$ cat src/rtl/fifo_pkg.sv
// Shared async-FIFO helpers: Gray/binary conversion and sizing constants.
// Conversion functions work on a fixed maximum width; narrower pointers are zero-extended.
package fifo_pkg;

  localparam int FIFO_SYNC_STAGES = 2;
  localparam int PTR_MAX = 13;  // ADDR_SIZE up to 12, plus wrap bit

  function automatic logic [PTR_MAX-1:0] bin2gray(input logic [PTR_MAX-1:0] b);
    return b ^ (b >> 1);
  endfunction

  // Leading zeros of a zero-extended Gray code decode to zeros, so one width serves all.
  function automatic logic [PTR_MAX-1:0] gray2bin(input logic [PTR_MAX-1:0] g);
    logic [PTR_MAX-1:0] b;
    b[PTR_MAX-1] = g[PTR_MAX-1];
    for (int i = PTR_MAX - 2; i >= 0; i--) begin
      b[i] = b[i+1] ^ g[i];
    end
    return b;
  endfunction

endpackage

$ cat src/rtl/wptr_full_lvl_if.sv
// Write-side bus of the async FIFO pointer block: request, synchronised read pointer,
// threshold and overflow clear in; address, Gray pointer, status and enable out.
interface wptr_full_lvl_if #(parameter int ADDR_SIZE = 6);
  logic                  winc;
  logic [ADDR_SIZE:0]    wq2_rptr;
  logic [ADDR_SIZE:0]    afull_thresh;
  logic                  wovf_clr;
  logic [ADDR_SIZE-1:0]  waddr;
  logic [ADDR_SIZE:0]    wptr;
  logic                  wfull;
  logic                  wafull;
  logic [ADDR_SIZE:0]    wlevel;
  logic                  wovf;
  logic                  wen;

  modport master (
    output winc, wq2_rptr, afull_thresh, wovf_clr,
    input  waddr, wptr, wfull, wafull, wlevel, wovf, wen
  );

  modport slave (
    input  winc, wq2_rptr, afull_thresh, wovf_clr,
    output waddr, wptr, wfull, wafull, wlevel, wovf, wen
  );
endinterface

$ cat src/rtl/fifo_gray2bin.sv
// Combinational Gray-to-binary decode of a synchronised FIFO pointer, zero latency.
// Shared by the write-side and read-side pointer blocks.
module fifo_gray2bin
  import fifo_pkg::*;
#(
  parameter int W = 7
) (
  input  logic [W-1:0] gray,
  output logic [W-1:0] bin
);

  assign bin = W'(gray2bin(PTR_MAX'(gray)));

endmodule

$ cat src/rtl/wptr_full_lvl.sv
// Write pointer, full/almost-full, fill level and overflow for the async FIFO; status registered.
// Build option WOVF_STICKY_EN makes wovf sticky until wovf_clr; otherwise it pulses per dropped write.
module wptr_full_lvl
  import fifo_pkg::*;
#(
  parameter int ADDR_SIZE   = 6,
  parameter int AFULL_RESET = 2**ADDR_SIZE - 4
) (
  input  logic wclk,
  input  logic wrst,
  wptr_full_lvl_if.slave bus
);

  localparam int PTR_W = ADDR_SIZE + 1;
  localparam int DEPTH = 1 << ADDR_SIZE;
  localparam logic [ADDR_SIZE:0] DEPTH_V = PTR_W'(DEPTH);

  logic [ADDR_SIZE:0] wbin;
  logic [ADDR_SIZE:0] wbin_next;
  logic [ADDR_SIZE:0] wgray_next;
  logic [ADDR_SIZE:0] rbin;
  logic [ADDR_SIZE:0] lvl_next;
  logic               full_next;
  logic               wen;

  fifo_gray2bin #(.W(PTR_W)) u_rdec (
    .gray (bus.wq2_rptr),
    .bin  (rbin)
  );

  assign wen        = bus.winc & ~bus.wfull;
  assign wbin_next  = wbin + {{ADDR_SIZE{1'b0}}, wen};
  assign wgray_next = PTR_W'(bin2gray(PTR_MAX'(wbin_next)));
  assign lvl_next   = wbin_next - rbin;
  assign full_next  = (wgray_next == {~bus.wq2_rptr[ADDR_SIZE:ADDR_SIZE-1],
                                      bus.wq2_rptr[ADDR_SIZE-2:0]});

  assign bus.wen   = wen;
  assign bus.waddr = wbin[ADDR_SIZE-1:0];

  always_ff @(posedge wclk or posedge wrst) begin
    if (wrst) begin
      wbin       <= '0;
      bus.wptr   <= '0;
      bus.wlevel <= '0;
      bus.wfull  <= 1'b0;
      bus.wafull <= 1'b0;
      bus.wovf   <= 1'b0;
    end else begin
      wbin       <= wbin_next;
      bus.wptr   <= wgray_next;
      bus.wlevel <= lvl_next;
      bus.wfull  <= full_next;
      bus.wafull <= (lvl_next >= bus.afull_thresh);
`ifdef WOVF_STICKY_EN
      // Set takes priority over clear so a drop in the clear cycle is not lost.
      if (bus.winc && bus.wfull)
        bus.wovf <= 1'b1;
      else if (bus.wovf_clr)
        bus.wovf <= 1'b0;
`else
      bus.wovf <= bus.winc & bus.wfull;
`endif
    end
  end

`ifndef WOVF_STICKY_EN
  logic unused_clr;
  assign unused_clr = bus.wovf_clr;
`endif

  a_param_legal: assert property (@(posedge wclk)
    (ADDR_SIZE >= 2) && (ADDR_SIZE <= 12) && (AFULL_RESET <= DEPTH));

  a_full_matches_level: assert property (@(posedge wclk) disable iff (wrst)
    full_next == (lvl_next == DEPTH_V));

  a_thresh_range: assert property (@(posedge wclk) disable iff (wrst)
    bus.afull_thresh <= DEPTH_V);

endmodule
$ cat src/flat_wrapper.sv
// flat-port wrapper written by rule: the top's interface ports become plain ports
module wptr_full_lvl_flat import fifo_pkg::*;
#(
  parameter int ADDR_SIZE   = 6,
  parameter int AFULL_RESET = 2**ADDR_SIZE - 4
)
  (wclk, wrst, bus_winc, bus_wq2_rptr, bus_afull_thresh, bus_wovf_clr, bus_waddr, bus_wptr, bus_wfull, bus_wafull, bus_wlevel, bus_wovf, bus_wen);
  wptr_full_lvl_if #(.ADDR_SIZE(ADDR_SIZE)) bus_i ();
  input  logic wclk;
  input  logic wrst;
  input wire logic [$bits(bus_i.winc)-1:0] bus_winc;
  input wire logic [$bits(bus_i.wq2_rptr)-1:0] bus_wq2_rptr;
  input wire logic [$bits(bus_i.afull_thresh)-1:0] bus_afull_thresh;
  input wire logic [$bits(bus_i.wovf_clr)-1:0] bus_wovf_clr;
  output wire logic [$bits(bus_i.waddr)-1:0] bus_waddr;
  output wire logic [$bits(bus_i.wptr)-1:0] bus_wptr;
  output wire logic [$bits(bus_i.wfull)-1:0] bus_wfull;
  output wire logic [$bits(bus_i.wafull)-1:0] bus_wafull;
  output wire logic [$bits(bus_i.wlevel)-1:0] bus_wlevel;
  output wire logic [$bits(bus_i.wovf)-1:0] bus_wovf;
  output wire logic [$bits(bus_i.wen)-1:0] bus_wen;
  assign bus_i.winc = bus_winc;
  assign bus_i.wq2_rptr = bus_wq2_rptr;
  assign bus_i.afull_thresh = bus_afull_thresh;
  assign bus_i.wovf_clr = bus_wovf_clr;
  assign bus_waddr = bus_i.waddr;
  assign bus_wptr = bus_i.wptr;
  assign bus_wfull = bus_i.wfull;
  assign bus_wafull = bus_i.wafull;
  assign bus_wlevel = bus_i.wlevel;
  assign bus_wovf = bus_i.wovf;
  assign bus_wen = bus_i.wen;
  wptr_full_lvl #(.ADDR_SIZE(ADDR_SIZE), .AFULL_RESET(AFULL_RESET)) u_core (.wclk(wclk), .wrst(wrst), .bus(bus_i));
endmodule
$ cat config.mk
export PLATFORM = ihp-sg13g2
export DESIGN_NAME = wptr_full_lvl_flat
export DESIGN_NICKNAME = d
export VERILOG_FILES = /design/src/rtl/fifo_pkg.sv /design/src/rtl/wptr_full_lvl_if.sv /design/src/rtl/fifo_gray2bin.sv /design/src/rtl/wptr_full_lvl.sv /design/src/flat_wrapper.sv
export SDC_FILE = /design/constraint.sdc
export NUM_CORES = 1
export LEC_CHECK = 0
export ABC_AREA = 1
export BUFFER_PORTS_ARGS = -buffer_cell sg13g2_buf_1
export CORE_MARGIN = 24
export CORE_UTILIZATION = 48
export DETAILED_ROUTE_END_ITERATION = 10
export PLACE_DENSITY = 0.88
export SYNTH_ARGS = -nofsm -noshare
export SYNTH_HDL_FRONTEND = slang
export SYNTH_SLANG_ARGS = --single-unit
$ cat constraint.sdc
create_clock -name wclk -period 1.34 [get_ports wclk]
set_input_delay 0.067 -clock wclk [delete_from_list [all_inputs] [get_ports wclk]]
set_output_delay 0.067 -clock wclk [all_outputs]
set_load 0.05 [all_outputs]
## After elaboration in Yosys (flattened, before gate mapping)

Cells that the tools add are included.

| storage, ports and cells | value |
|---|---|
| word-level logic and storage cells | 21 |
| flip-flop bits (word level) | 24 |
| output and inout bits | 24 |
| bits of input ports | 18 |

| cells by class | value |
|---|---|
| bitwise logic cells | 11 |
| equality and inequality tests | 1 |
| magnitude comparators | 1 |
| add/sub/neg operators | 2 |

Operator list:

| cell | count |
|---|---|
| adder 7 x 1 -> 7 bit | 1 |
| equality test 7 bit | 1 |
| >= comparator 7 bit | 1 |
| subtractor 7 bit | 1 |
| XOR 7 x 6 -> 7 bit | 1 |
| XOR 1 bit | 6 |
| bitwise AND 1 bit | 2 |
| inverter 2 bit | 1 |
| inverter 1 bit | 1 |

## Longest topological paths before layout

Gate-level depths: netlist of run 1.

| logic depth | value |
|---|---|
| depth in word-level cells | 8 |
| depth in mapped cells | 25 |
| mapped depth without buffers | 25 |

## Cells and area by module

Synthesis of run 1 repeated with hierarchy kept, for this count alone.

| unflattened totals | value |
|---|---|
| cells, all modules | 185 |
| area, all modules | 2603.7 um2 |

Modules (own cells, without submodules):

| module | seq. area each (um2) | cells an instance | area each (um2) | instances |
|---|---|---|---|---|
| wptr_full_lvl | 1126.7 | 157 | 2346.0 | 1 |
| fifo_gray2bin | 0.0 | 28 | 257.6 | 1 |

## Least setup slack after synthesis of run 1

Ideal clock, no wire load.

| path | value |
|---|---|
| kind | register to register |
| start | register u_core.bus.wfull (netlist name) |
| end | register u_core.bus.wafull (netlist name) |
| path buffers | 0 |
| library setup time | 0.117 ns |
| path slack | -0.527 ns |
| data required time | 1.223 ns |
| cell stages (with the launch flop) | 22 |
| data arrival time | 1.751 ns |
| cell sequence | dfrbpq_1 > nor2b_2 > nand2_2 > nor2_2 > inv_1 > nor2_2 > inv_1 > nor2_1 > inv_1 > nor2_2 > inv_1 > nand2_1 > inv_1 > nor2_1 > inv_1 > a21oi_1 > nand3_1 > nand2_2 > a21oi_2 > nand2_1 > nand3_1 > nand2_1 |

| between the ends | value |
|---|---|
| cells in the longest elaborated chain, start to end | 5 |

Ends and longest elaborated chain:

| element | RTL line | text |
|---|---|---|
| inverter 1 bit | wptr_full_lvl.sv:31 | `assign wen = bus.winc & ~bus.wfull;` |
| bitwise AND 1 bit | wptr_full_lvl.sv:31 |  |
| named net bus_wen | flat_wrapper.sv:21 | `output wire logic [$bits(bus_i.wen)-1:0] bus_wen;` |
| adder 7 x 1 -> 7 bit | wptr_full_lvl.sv:32 | `assign wbin_next = wbin + {{ADDR_SIZE{1'b0}}, wen};` |
| named net u_core.wbin_next[4] | wptr_full_lvl.sv:19 | `logic [ADDR_SIZE:0] wbin_next;` |
| subtractor 7 bit | wptr_full_lvl.sv:34 | `assign lvl_next = wbin_next - rbin;` |
| named net u_core.lvl_next[5] | wptr_full_lvl.sv:22 | `logic [ADDR_SIZE:0] lvl_next;` |
| >= comparator 7 bit | wptr_full_lvl.sv:54 | `bus.wafull <= (lvl_next >= bus.afull_thresh);` |

The timed path passes the listed nets, and every way through them passes these cells.

## Worst setup path in the final report of run 1

| path | value |
|---|---|
| start | input bus_wq2_rptr[6] |
| end | register u_core.bus.wafull (netlist name) |

| between the ends | value |
|---|---|
| cells in the longest elaborated chain, start to end | 8 |

Ends and longest elaborated chain:

| element | RTL line | text |
|---|---|---|
| start, declared | flat_wrapper.sv:12 | `input wire logic [$bits(bus_i.wq2_rptr)-1:0] bus_wq2_rptr;` |
| XOR 1 bit (6 in series) | fifo_pkg.sv:17 | `b[i] = b[i+1] ^ g[i];` |
| subtractor 7 bit (*) | wptr_full_lvl.sv:34 |  |
| >= comparator 7 bit (*) | wptr_full_lvl.sv:54 |  |

Every way passes the cells marked *; elsewhere a longest branch is shown, timed or not.

==> reports/qor.yml, run 1 <==
io_buffers: 40
ys.flop_type: "dfrbpq_1"
relSlewSlack: 0.9077
drc_errors: 0
slew_violations: 0
wirelength_mm: 5.033
hold_path_class: "in2reg"
die_w_um: 120.5
hold_buffers: 0
ant_nets: 0
clk_pin_slew_ps: 50
synth_commonest_cells: "inv_1 (34), nand2_1 (24), nand2_2 (24), dfrbpq_1 (23), nand3_1 (18)"
grt_max_degree: 9
grt_use_total: 0.04950
power.density_cell_area_mw_per_mm2: 1159
insertedDiodeCount: 0
cts.path.max_buffers: 2
leakagePower_nw: 120.4
preCtsSetupSlack_ps: -372.7
synth_area_per_cell_sq_um: 14.25
cp.arrival_ps: 1660
firstDrtPassIters: 4
cp_max_fo: 3
final_nets: 295
grt_overflow: 0
rsz0062_at_grt: "yes"
yosysTopAreaCellShare: 0.4468
die_area_sq_mm: 0.01452
area_growth_pct: 33.45
cts_buffers: 5
failed_checks: "setup timing"
place_inst: 261
cts_sinks: 23
dpl.hpwl_mm: 4.087
postLayoutCoreUtil: 0.6825
period_minus_slack_ps: 1571
synth_seq_area_share: 0.4468
clkLatencyLatePin_ps: 190
wl_per_cell_um: 18.10
dieHeight_um: 120.5
start_util: 0.5114
synth_area_sq_mm: 0.002522
fin_worst_skew_ps: 8.051
gp_congestion: 0.4934
drv_fanout: 0
taps: 0
path_class: "in2reg"
yosys-top-cells-area: "dfrbpq_1 (45%), nand2_2 (10%), xnor2_1 (9.2%), inv_1 (7.3%), nand2_1 (6.9%)"
core_area_sq_mm: 0.004932
post_layout_nonfiller_instances: 278
ir_drop_v: 0.01004
netlist_instances: 177
fmax_mhz: 636.5
num_vias: 1317
setup_ws_ps: -231.1
cp-start-kind: "input pin"
h-tree-depth: 2
period_share: 1.172
crit_required_ps: 1420
yosysWarnings: 1
rows: 18
worst-slew-pin-transition_ps: 231.4
yosys.cell_count.top_type: "inv_1"
end_kind: "register"
ys_seq_elements: 23
grt_pass1_vias: 1347
ios: 42
grt_pass1_wl_mm: 7.912
synth_area_leader_cell: "dfrbpq_1"
viasPerCell: 4.737
status: "finished, violations left"
syn_nets: 195
antenna_found_initial: 0
drive_gt1_frac: 0.2410
drv_cap: 0
cts_root_buf: "buf_4"
drt-initial-drc-count: 64
cts_tree: "done"
hold_viol: 0
synthDistinctLibCells: 20
finalSetupViolations: 5
metal layers:
metal,vias to the layer above,routed length (um),GRT usage
Metal3,21,1960,0.07173
Metal5,-,0,0
Metal2,544,2972,0.1339
Metal1,752,-,-
Metal4,0,101,0
final timing paths:
path	end	cells past startpoint	from	slack [ps]
max	u_core.bus.wafull$_DFF_PP0_	23	bus_wq2_rptr[6]	-230
min	u_core.bus.wafull$_DFF_PP0_	3	bus_afull_thresh[6]	80
max reg2reg	u_core.bus.wafull$_DFF_PP0_	16	u_core.bus.wfull$_DFF_PP0_	-220
min reg2reg	u_core.bus.wptr[6]$_DFF_PP0_	1	u_core.bus.wptr[6]$_DFF_PP0_	330
max in group asynchronous	u_core.bus.wfull$_DFF_PP0_	3	wrst	800
min in group asynchronous	u_core.bus.wptr[1]$_DFF_PP0_	2	wrst	240
sequential cells by signal (all words and copies together), names as in the netlist:
signal,flops
u_core.bus.wlevel,7
u_core.wbin,6
u_core.bus.wafull,1
u_core.bus.wovf,1
u_core.bus.wfull,1
u_core.bus.wptr,7
area by class of cell:
| class | instances | area, sq um |
|---|---|---|
| sequential | 23 | 1129 |
| clock inverter | 1 | 5.443 |
| fill | 242 | 1566 |
| multi-input combinational | 117 | 1241 |
| timing repair buffer | 93 | 675.0 |
| inverter | 37 | 228.6 |
| clock buffer | 7 | 87.09 |
critical path: stages:
cell and delay, ps:
buf_1 100, inv_4 40, nand2_2 40, nand3_1 110, nand3_1 110, nand2_2 90, nand2_1 40, nand3_1 110
nand3_1 90, nand3_1 120, nand2_2 50, nand2_2 60, nand2_2 40, nand2_2 70, nand2_2 50, buf_1 80
nand3_1 100, nand2_2 60, nand2_1 60, nand2_2 50, nand2_2 50, nand3_1 40, nand2_1 40
logic make-up (layout without fill, tap and decap cells):
group                  after synthesis  after routing  share of synthesized area
AND/OR/NAND/NOR                     90             90                     0.3309
flip-flops                          23             23                     0.4468
AO/OA/AOI/OAI                       10             10                    0.03957
XOR/XNOR                            17             17                    0.09784
buffers and inverters               37            138                    0.08489
where the power goes:
group	internal, mW	switching (mW)
registers	1.37	0.0642
logic	0.728	1.43
clock network	0.157	0.156
total	2.26	1.65
cells in the final DEF, fill, tap and decap left out:
master	netlist	routed
nand2b_2	2	2
buf_1	0	95
inv_1	34	27
o21ai_1	3	3
a21oi_2	1	2
a21o_1	1	1
xor2_1	1	1
or2_1	1	1
nor2_2	6	10
dfrbpq_1	23	22
nand2_2	24	32
nand2_1	24	16
nand3_1	18	18
inv_4	2	2
nor2_1	9	5
inv_2	1	9
nand2b_1	2	2
nor4_2	0	1
dfrbpq_2	0	1
buf_4	0	5
nor2b_2	3	3
xnor2_1	16	16
a21oi_1	5	4
stage by stage:
step / total power [mW] / setup TNS [ps] / area (sq um) / hold WS [ps]
after floorplan: 2.949 / -1285 / 2573 / 150.1
after global placement: 3.430 / -980.3 / 3182 / 278.5
after detailed placement: 3.498 / -1264 / 3182 / 288.0
after CTS: 3.875 / -660.1 / 3329 / 80.13
after global routing: 4.164 / -1676 / 3366 / 78.91
final: 3.902 / -776.6 / 3366 / 82.69
what timing repair did:
item | 4_1_cts | 5_1_grt
resized for setup | 2 | 4
setup endpoints to repair | 5 | 7
setup buffers | 7 | 4
pin swaps | 9 | 13
No activity file was read; power rests on OpenSTA's default activity.
==> inputs of run 2 (changes only) <==
--- a/config.mk
+++ b/config.mk
@@ -5,12 +5,12 @@
 export SDC_FILE = /design/constraint.sdc
 export NUM_CORES = 1
 export LEC_CHECK = 0
-export ABC_AREA = 1
 export BUFFER_PORTS_ARGS = -buffer_cell sg13g2_buf_1
 export CORE_MARGIN = 24
-export CORE_UTILIZATION = 48
+export CORE_UTILIZATION = 52
 export DETAILED_ROUTE_END_ITERATION = 10
-export PLACE_DENSITY = 0.88
+export PLACE_DENSITY = 0.89
 export SYNTH_ARGS = -nofsm -noshare
 export SYNTH_HDL_FRONTEND = slang
 export SYNTH_SLANG_ARGS = --single-unit
+export TNS_END_PERCENT = 20
==> run 2 against run 1 <==
  * The flow still finishes with violations (setup timing)
  * Clock-buffer cell count stayed put
  * Sequential cell count stayed put
  * Register-to-register slack worse by 730 ps
  * Clock skew is 6.3 ps higher
  * Non-clock buffer count is 93 higher
  * Combinational power is 100% higher
  * Via count is 150% higher
  * Critical endpoint unchanged
  * Largest cell class unchanged
==> reports/qor.yml, run 2 <==
multi_input_area_sq_mm: 0.002462  # +98%
synth_seq_area_share: 0.2989  # -0.1479
antenna_found_initial: 0  # unchanged
power_frac_clock: 0.055  # -0.025
yosysWarnings: 1  # unchanged
combPwrFrac: 0.703  # +0.151
dpl.hpwl_mm: 8.854  # +120%
yosysTopAreaCellShare: 0.2989  # -0.1479
drc_errors: 0  # unchanged
cp.arrival_ps: 2340  # +680 ps
drt-initial-drc-count: 499  # +680%
wirelength_mm: 14.73  # +190%
cts_root_buf: "buf_4"
failed_checks: "setup timing"
num_vias: 3264  # +150%
h-tree-depth: 2  # unchanged
viasPerCell: 7.158  # +51%
path_class: "reg2reg"
relSlewSlack: 0.8811  # -0.02656
cpPeakStageDelay_ps: 230  # +110 ps
crit_family: "compound AO/OA/AOI/OAI gates"
end_kind: "register"
ys_seq_elements: 23  # unchanged
ant_nets: 0  # unchanged
synth_area_per_cell_sq_um: 13.66  # -4.1%
cp_max_fo: 5  # +2
drv_fanout: 0  # unchanged
cp_cell_sequence: "nand2b_1, inv_4, buf_8, xnor2_1, nand2_1, a21o_1, a221oi_1, buf_8, buf_1, a22oi_1, and4_1, a21oi_2, xnor2_1, a22oi_1, a221oi_1"
slowest_stage: "a221oi_1"
gp_congestion: 0.5214  # +5.7%
num-fill-cells: 249  # +2.9%
cts.path.max_buffers: 2  # unchanged
dieHeight_um: 133.2  # +11%
cp-start-kind: "register"
grt_max_degree: 9  # unchanged
die_w_um: 133.2  # +11%
clk_pin_slew_ps: 60  # about the same
period_minus_slack_ps: 2292  # +720.8 ps
synth_area_sq_mm: 0.003770  # +49%
power.density_cell_area_mw_per_mm2: 1174  # +1.3%
worst-slew-pin-transition_ps: 298.0  # +66.60 ps
finalSetupViolations: 7  # +2
area_growth_pct: 39.46
die_area_sq_mm: 0.01773  # +22%
seq_power_share: 0.243  # -0.125
status: "finished, violations left"
cts_sinks: 23  # unchanged
hold_viol: 0  # unchanged
worstPathBufferInverterCount: 4  # +1
fin_worst_skew_ps: 14.39  # +6.336 ps
crit_required_ps: 1390  # -30 ps
cts_buffers: 5  # unchanged
drive_gt1_frac: 0.1031  # -0.1379
synth_commonest_cells: "xnor2_1 (41), dfrbpq_1 (23), o21ai_1 (22), inv_1 (19), nand2_1 (18)"
io_buffers: 40  # unchanged
place_inst: 424  # +62%
swShare: 0.4816  # +0.05958
wl_per_cell_um: 32.31  # +78%
period_share: 1.710  # +0.5379
taps: 0  # unchanged
core_area_sq_mm: 0.006744  # +37%
insertedDiodeCount: 0  # unchanged
setup_ws_ps: -952.0  # -720.8 ps
fmax_mhz: 436.3  # -31%
ios: 42  # unchanged
rsz0062_at_grt: "yes"
leakagePower_nw: 137.4  # +14%
regArea_sq_mm: 0.001132  # +0.32%
clkLatencyLatePin_ps: 200  # about the same
top_regs: "u_core.bus.wlevel x7, u_core.bus.wptr x7, u_core.wbin x6"
synth_area_leader_cell: "dfrbpq_1"
switching_power_mw: 2.973  # +81%
slew_violations: 0  # unchanged
internal-power_mw: 3.201  # +42%
start_util: 0.5591  # +0.04765
final_common_cell: "buf_1"
syn_nets: 294  # +51%
synthDistinctLibCells: 30  # +50%
hold_path_class: "in2reg"
grt_pass1_wl_mm: 19.61  # +150%
final_nets: 473  # +60%
grt_pass1_vias: 2755  # +100%
post_layout_nonfiller_instances: 456  # +64%
drv_cap: 0  # unchanged
firstDrtPassIters: 5  # +1
preCtsSetupSlack_ps: -701.8  # -329.1 ps
grt_overflow: 0  # unchanged
netlist_instances: 276  # +56%
rows: 21  # +3
ys.flop_type: "dfrbpq_1"
ir_drop_v: 0.009883  # -1.5%
yosys.cell_count.top_type: "xnor2_1"
grt_use_total: 0.09795  # +0.04844
yosys-top-cells-area: "dfrbpq_1 (30%), xnor2_1 (16%), o21ai_1 (5.3%), mux2_1 (4.3%), a21oi_1 (4.1%)"
cts_tree: "done"
final_cell_mix: "buf_1 (163), xnor2_1 (41), o21ai_1 (22), buf_2 (20), dfrbpq_1 (20)"
==> run 2: changes by cell type after synthesis, sizes merged, moves of 7 or more <==
cell	before	now
nand2	48	18
xnor2	16	41
o21ai	3	22
inv	37	19
buf	0	14
a21oi	6	19
mux2	0	10
a22oi	0	8
nand2b	4	12
a221oi	0	7
and2	0	7
nand4	0	7
==> run 2: metal layers <==
metal	part of all wire	global-route usage	routed length [um]	vias up
Metal4	0.21	0.01404	3063	18
Metal1	-	-	-	1329
Metal3	0.37	0.1266	5446	449
Metal2	0.42	0.2698	6138	1468
Metal5	0.0056	0	83	-
==> run 2: cells by family after synthesis <==
logic type,after synthesis,share of synthesized area
AND/OR/NAND/NOR,101,0.2392
AO/OA/AOI/OAI,63,0.1751
multiplexers,10,0.04861
buffers and inverters,33,0.06112
flip-flops,23,0.2989
XOR/XNOR,46,0.1771
==> run 2: per-stage QoR <==
step / hold slack [ps] / util / power [mW] / cell area (sq um) / TNS (ps)
5_1_grt: 96.51 / 0.7797 / 6.433 / 5258 / -4560
3_5_place_dp: 307.0 / 0.7288 / 5.033 / 4915 / -2245
2_1_floorplan: 158.3 / - / 3.744 / 3837 / -1524
4_1_cts: 101.2 / 0.7686 / 5.571 / 5184 / -2293
6_report: 116.1 / 0.7797 / 6.174 / 5258 / -3926
3_3_place_gp: 299.2 / 0.7288 / 4.823 / 4915 / -1480
==> run 2: area by class of cell <==
| cell class | instances | area share |
|---|---|---|
| clock buffers | 7 | 0.01656 |
| clock inverters | 1 | 0.001035 |
| inverters | 19 | 0.02139 |
| multi-input cells | 220 | 0.4683 |
| flip-flops and latches | 23 | 0.2153 |
| repair buffers | 186 | 0.2774 |
==> run 2: final timing paths <==
check	start	end	slack [ps]	depth (start not counted)
max	u_core.bus.wfull$_DFF_PP0_	u_core.bus.wafull$_DFF_PP0_	-950	15
min	bus_winc	u_core.bus.wovf$_DFF_PP0_	120	3
max reg2reg	u_core.bus.wfull$_DFF_PP0_	u_core.bus.wafull$_DFF_PP0_	-950	15
min reg2reg	u_core.bus.wptr[6]$_DFF_PP0_	u_core.bus.wptr[5]$_DFF_PP0_	360	1
max in group asynchronous	wrst	u_core.bus.wptr[6]$_DFF_PP0_	880	3
min in group asynchronous	wrst	u_core.bus.wlevel[2]$_DFF_PP0_	130	2
==> run 2: repair_timing <==
action                     4_1_cts  5_1_grt
pin swaps                       19       14
cloned                           0        0
setup buffers                   18        6
hold buffers                     0        0
setup endpoints to repair        7        8
gates resized for setup         11        7
==> run 2: worst min-delay path, cell delays in order <==
cell	delay, ps
buf_1	80
buf_1	70
and2_1	70
==> run 2: power groups by stage <==
stage / clock network (mW) / logic (mW) / registers (mW)
final: 0.337 / 4.34 / 1.50
after global routing: 0.360 / 4.56 / 1.51
after global placement: 0 / 3.35 / 1.48
after floorplan: 0 / 1.75 / 1.99
after detailed placement: 0 / 3.55 / 1.48
after CTS: 0.317 / 3.78 / 1.48
